File: config.mk
export PLATFORM = ihp-sg13g2
export DESIGN_NAME = mem_port_arb
export DESIGN_NICKNAME = d
export VERILOG_FILES = /design/src/rtl/mem_port_arb.sv
export SDC_FILE = /design/constraint.sdc
export NUM_CORES = 1
export LEC_CHECK = 0
export ABC_AREA = 1
export BUFFER_PORTS_ARGS = -buffer_cell sg13g2_buf_2
export CAP_MARGIN = 20
export CORE_ASPECT_RATIO = 1.1
export CORE_MARGIN = 20
export CORE_UTILIZATION = 24
export DETAILED_ROUTE_END_ITERATION = 7
export PLACE_DENSITY = 0.8
export SLEW_MARGIN = 20
export SYNTH_ARGS = -nofsm -noshare
export SYNTH_HDL_FRONTEND = slang
export SYNTH_SLANG_ARGS = --single-unit
File: constraint.sdc
create_clock -name clk_i -period 1 [get_ports clk_i]
set_input_delay 0.25 -clock clk_i [delete_from_list [all_inputs] [get_ports clk_i]]
set_output_delay 0.25 -clock clk_i [all_outputs]
set_load 0.005 [all_outputs]
File: src/rtl/mem_port_arb.sv
// -----------------------------------------------------------------------------
// mem_port_arb
//
// Shares one single-port synchronous memory between the instruction-fetch
// port (I) and the data / MEM-stage port (D) of the RV32I pipeline.
// Grants at most one access per cycle (combinational grant), and returns
// read data one cycle after the grant, tagged to the port that issued it.
//
// Default conflict policy: data wins, unless fetch has been denied for
// STARVE_MAX or more consecutive cycles, in which case fetch wins.
// Optional build macro MEM_PORT_ARB_RR_EN: conflicts are resolved strictly
// round-robin instead, and the starvation counter is not built.
//
// Parameters:
//   ADDR_W      memory word-address width (m_addr_o = byte addr [ADDR_W+1:2])
//   STARVE_MAX  denied-fetch cycles before fetch wins a conflict (1..15)
//
// Ports:
//   clk_i, rst_ni                  clock, asynchronous active-low reset
//   i_req_i, i_addr_i              fetch read request / byte address
//   i_gnt_o                        fetch accepted this cycle (combinational)
//   i_rvalid_o, i_rdata_o          fetch read data return (valid registered)
//   d_req_i, d_we_i, d_be_i        data request, write enable, byte enables
//   d_addr_i, d_wdata_i            data byte address and write data
//   d_gnt_o                        data accepted this cycle (combinational)
//   d_rvalid_o, d_rdata_o          data read return (reads only)
//   m_en_o, m_we_o, m_be_o         memory enable, write strobe, byte enables
//   m_addr_o, m_wdata_o            memory word address and write data
//   m_rdata_i                      memory read data, valid cycle after m_en_o
// -----------------------------------------------------------------------------
module mem_port_arb #(
    parameter int ADDR_W     = 15,
    parameter int STARVE_MAX = 4
) (
    input  logic              clk_i,
    input  logic              rst_ni,
    input  logic              i_req_i,
    input  logic [31:0]       i_addr_i,
    output logic              i_gnt_o,
    output logic              i_rvalid_o,
    output logic [31:0]       i_rdata_o,
    input  logic              d_req_i,
    input  logic              d_we_i,
    input  logic [3:0]        d_be_i,
    input  logic [31:0]       d_addr_i,
    input  logic [31:0]       d_wdata_i,
    output logic              d_gnt_o,
    output logic              d_rvalid_o,
    output logic [31:0]       d_rdata_o,
    output logic              m_en_o,
    output logic              m_we_o,
    output logic [3:0]        m_be_o,
    output logic [ADDR_W-1:0] m_addr_o,
    output logic [31:0]       m_wdata_o,
    input  logic [31:0]       m_rdata_i
);

    typedef enum logic [1:0] {
        OWN_NONE = 2'd0,
        OWN_I    = 2'd1,
        OWN_D    = 2'd2
    } owner_e;

    owner_e owner_q, owner_d;
    logic   i_gnt_s, d_gnt_s;
    logic   fetch_wins_s;

    // Byte-offset bits and bits above the memory range are not used.
    logic unused_s;
    assign unused_s = ^{i_addr_i[1:0], i_addr_i[31:ADDR_W+2],
                        d_addr_i[1:0], d_addr_i[31:ADDR_W+2]};

`ifdef MEM_PORT_ARB_RR_EN
    // last_q = 1'b1 : fetch won the most recent conflict; 1'b0 : data did.
    logic last_q, last_d;

    assign fetch_wins_s = ~last_q;

    // Round-robin history: only updated on cycles where both ports compete.
    always_comb begin
        last_d = last_q;
        if (rst_ni && i_req_i && d_req_i) begin
            last_d = i_gnt_s;
        end else begin
            last_d = last_q;
        end
    end

    // Round-robin history register; resets as if data won last.
    always_ff @(posedge clk_i or negedge rst_ni) begin
        if (!rst_ni) begin
            last_q <= 1'b0;
        end else begin
            last_q <= last_d;
        end
    end
`else
    localparam logic [3:0] STARVE_MAX_C = 4'(STARVE_MAX);

    logic [3:0] starve_q, starve_d;

    assign fetch_wins_s = (starve_q >= STARVE_MAX_C);

    // Starvation counter: counts consecutive denied fetch cycles, saturating.
    always_comb begin
        starve_d = 4'd0;
        if (i_req_i && !i_gnt_s) begin
            starve_d = (starve_q == 4'd15) ? 4'd15 : (starve_q + 4'd1);
        end else begin
            starve_d = 4'd0;
        end
    end

    // Starvation counter register.
    always_ff @(posedge clk_i or negedge rst_ni) begin
        if (!rst_ni) begin
            starve_q <= 4'd0;
        end else begin
            starve_q <= starve_d;
        end
    end
`endif

    // Grant selection; both grants are held low while reset is asserted.
    always_comb begin
        i_gnt_s = 1'b0;
        d_gnt_s = 1'b0;
        if (!rst_ni) begin
            i_gnt_s = 1'b0;
            d_gnt_s = 1'b0;
        end else if (i_req_i && d_req_i) begin
            if (fetch_wins_s) begin
                i_gnt_s = 1'b1;
            end else begin
                d_gnt_s = 1'b1;
            end
        end else begin
            i_gnt_s = i_req_i;
            d_gnt_s = d_req_i;
        end
    end

    assign i_gnt_o = i_gnt_s;
    assign d_gnt_o = d_gnt_s;

    // Memory request mux from the granted port; all-zero when idle.
    always_comb begin
        m_en_o    = 1'b0;
        m_we_o    = 1'b0;
        m_be_o    = 4'b0000;
        m_addr_o  = {ADDR_W{1'b0}};
        m_wdata_o = 32'd0;
        if (i_gnt_s) begin
            m_en_o   = 1'b1;
            m_be_o   = 4'b1111;
            m_addr_o = i_addr_i[ADDR_W+1:2];
        end else if (d_gnt_s) begin
            m_en_o    = 1'b1;
            m_we_o    = d_we_i;
            m_be_o    = d_we_i ? d_be_i : 4'b1111;
            m_addr_o  = d_addr_i[ADDR_W+1:2];
            m_wdata_o = d_we_i ? d_wdata_i : 32'd0;
        end else begin
            m_en_o = 1'b0;
        end
    end

    // Owner of the read data returning next cycle; writes return nothing.
    always_comb begin
        owner_d = OWN_NONE;
        if (i_gnt_s) begin
            owner_d = OWN_I;
        end else if (d_gnt_s && !d_we_i) begin
            owner_d = OWN_D;
        end else begin
            owner_d = OWN_NONE;
        end
    end

    // Return-owner register; a reset drops any outstanding read.
    always_ff @(posedge clk_i or negedge rst_ni) begin
        if (!rst_ni) begin
            owner_q <= OWN_NONE;
        end else begin
            owner_q <= owner_d;
        end
    end

    assign i_rvalid_o = (owner_q == OWN_I);
    assign d_rvalid_o = (owner_q == OWN_D);
    assign i_rdata_o  = m_rdata_i;
    assign d_rdata_o  = m_rdata_i;

endmodule
==> impl_metrics.json <==
{
  "grtUsageTotal_pct": 5.836,
  "final_cell_count_no_fill": 297,
  "critical_path.slowest_cell": "dfrbpq_2",
  "startpoint_type": "flip-flop",
  "antenna_found_initial": 0,
  "peakVddDrop_mv": 2.426,
  "clock.fmax_ghz": 0.8268,
  "drive_gt1_share_pct": 54.55,
  "io_buffer_count": 127,
  "cts.reportedPaths.clkPinSlew_ns": 0.03,
  "post_drt_wl_per_cell_um": 25.77,
  "power-per-cell-area_mw_per_mm2": 286.5,
  "area_delta_synth_final_pct": 59.90,
  "cp_top_family": "buffers and inverters",
  "status": "finished with violations",
  "final_util_pct": 39.75,
  "synthCells": 202,
  "cpPeakStageDelay_ns": 0.18,
  "place_congestion": 0.5602,
  "die_h_um": 133.4,
  "tightest_slew_ns": 0.1455,
  "crit_path_end_kind": "output pin",
  "synth-compound-area-share_pct": 3.810,
  "syn_nets": 339,
  "place_hpwl_mm": 6.785,
  "placed_cell_area_mm2": 0.002767,
  "setup_viol": 56,
  "final_common_cell": "buf_2",
  "synth_area_mm2": 0.001905,
  "nWellTaps": 0,
  "finalInstanceArea_mm2": 0.003046,
  "drcViolationCount": 0,
  "grt_max_degree": 9,
  "wirelength_mm": 7.653,
  "syn_avg_cell_area_um2": 9.431,
  "drt_iter0_markers": 67,
  "muxShareOfSynthArea_pct": 0,
  "drv_cap": 0,
  "crit_chain": "nor2_2, nand2_2, nand2_2, buf_2, buf_8, buf_8, nand3_1, nand2_1, buf_2",
  "grt_pass1_wl_mm": 10.64,
  "cts_tree": "done",
  "dieWidth_um": 125.0,
  "drt_first_pass_iters": 4,
  "synth.distinct_cells": 15,
  "setup_ws_ns": -0.2095,
  "ys_seq_elements": 6,
  "required_ns": 0.75,
  "fillers": 542,
  "dr_total_vias": 1471,
  "synth-simple-area-share_pct": 46.48,
  "final_cell_mix": "buf_2, nor2b_1, nand2_1",
  "min_period_ns": 1.210,
  "numCtsBuffers": 3,
  "ys_seq_area_share_pct": 15.43,
  "cts_hold_buf": 0,
  "cts_max_level": 1,
  "fin_crit_sh_pct": 121.0,
  "worst-setup-path-type": "reg2out",
  "via_per_inst": 4.953,
  "grt_pass1_vias": 1443,
  "ys_warn_count": 1,
  "cts_buffer_depth": 2,
  "rsz0062_at_grt": "true",
  "clk_latency_ns": 0.16,
  "crit_arrival_ns": 0.96,
  "fin_hold_ws_ns": 0.3164,
  "pin_count": 258,
  "drv_fanout": 0,
  "cts-root-buf": "buf_4",
  "nets": 436,
  "row_count": 24,
  "dieArea_mm2": 0.01667,
  "slew_headroom_pct": 94.20,
  "critPathBufInv": 4,
  "dpl.cell_count": 286,
  "violations": "setup timing",
  "hold_viol_final": 0,
  "antenna_left": 0,
  "synth_comb_area_leader": "simple AND/OR/NAND/NOR gates",
  "hold_class": "in2reg",
  "grt_overflow": 0,
  "num_antenna_cells": 0,
  "power_leakage_nw": 304.7,
  "synth-xor-area-share_pct": 0.7619,
  "path_max_fanout": 4,
  "clock_skew_ns": 0.002874,
  "core_area_mm2": 0.007664,
  "slew_violations": 0,
  "clock-sinks": 6,
  "start_util_pct": 24.86
}
-- cell usage after synthesis --
master	count	share of area [%]
nand2_2	2	1.1
o21ai_1	6	2.9
nor2_2	1	0.57
buf_4	3	2.3
nor2_1	3	1.1
nand3_1	18	8.6
nand4_1	15	8.6
nor2b_1	34	16
a21oi_1	2	0.95
inv_1	11	3.1
dfrbpq_1	6	15
nand2_1	27	10
buf_1	70	27
xnor2_1	1	0.76
buf_2	3	1.4
-- power breakdown --
group          total (mW)  switching (mW)  internal (mW)
combinational       0.362           0.140          0.222
sequential          0.342         0.00503          0.337
clock               0.169          0.0592          0.109
total               0.873           0.204          0.669
-- state kept, by name (all words and copies together), names as in the netlist --
name,cells
owner_q,2
starve_q,4
-- logic make-up (layout without fill, tap and decap cells) --
group | count (synthesis) | count (layout)
xor+xnor | 1 | 1
flops | 6 | 6
simple gates | 100 | 100
buf+inv | 87 | 182
compound gates | 8 | 8
-- worst paths after layout --
check / from / to / slack, ns / cells past startpoint
max in group asynchronous: rst_ni / owner_q[0] / 0.40 / 3
worst max register to register: starve_q[2] / owner_q[1] / -0.08 / 12
min in group asynchronous: rst_ni / starve_q[2] / 0.54 / 3
worst min register to register: starve_q[0] / starve_q[0] / 0.38 / 3
worst min-delay path: d_we_i / owner_q[1] / 0.32 / 3
worst max-delay path: starve_q[2] / m_addr_o[12] / -0.21 / 9
-- repair_timing --
item	in CTS	in global routing
pin swaps	2	1
hold endpoints to repair	0	0
setup endpoints to repair	55	56
setup buffers	8	1
gates resized for setup	25	7
-- tightest hold or removal path: stages --
cell and delay (ns):
buf_2 0.06, buf_1 0.09, nor2_1 0.04
-- per-stage QoR --
stage               setup WS [ns]  power [mW]  setup TNS [ns]
finish                    -0.2095      0.8728          -9.715
global route              -0.2864      0.9167          -14.12
CTS                       -0.2253      0.8687          -10.46
detailed placement        -0.1875      0.6589          -7.429
global placement          -0.1766      0.6527          -6.892
floorplan               -0.007688      0.5230         -0.2227
-- routing by layer --
layer,vias to the layer above,wire length (um),global-route usage (%)
Metal1,775,-,-
Metal2,679,4980,17.14
Metal3,17,2620,7.439
Metal4,0,52,0.1143
Metal5,-,0,0
-- final cells by class --
cell class                      instances  area [um2]  area share (%)
Clock buffer                            3       43.55           1.429
Inverter                               11       61.69           2.025
Multi-Input combinational cell        109       987.0           32.40
Timing Repair Buffer                  168        1657           54.38
Sequential cell                         6       297.6           9.768
(Power assumes the default switching activity.)
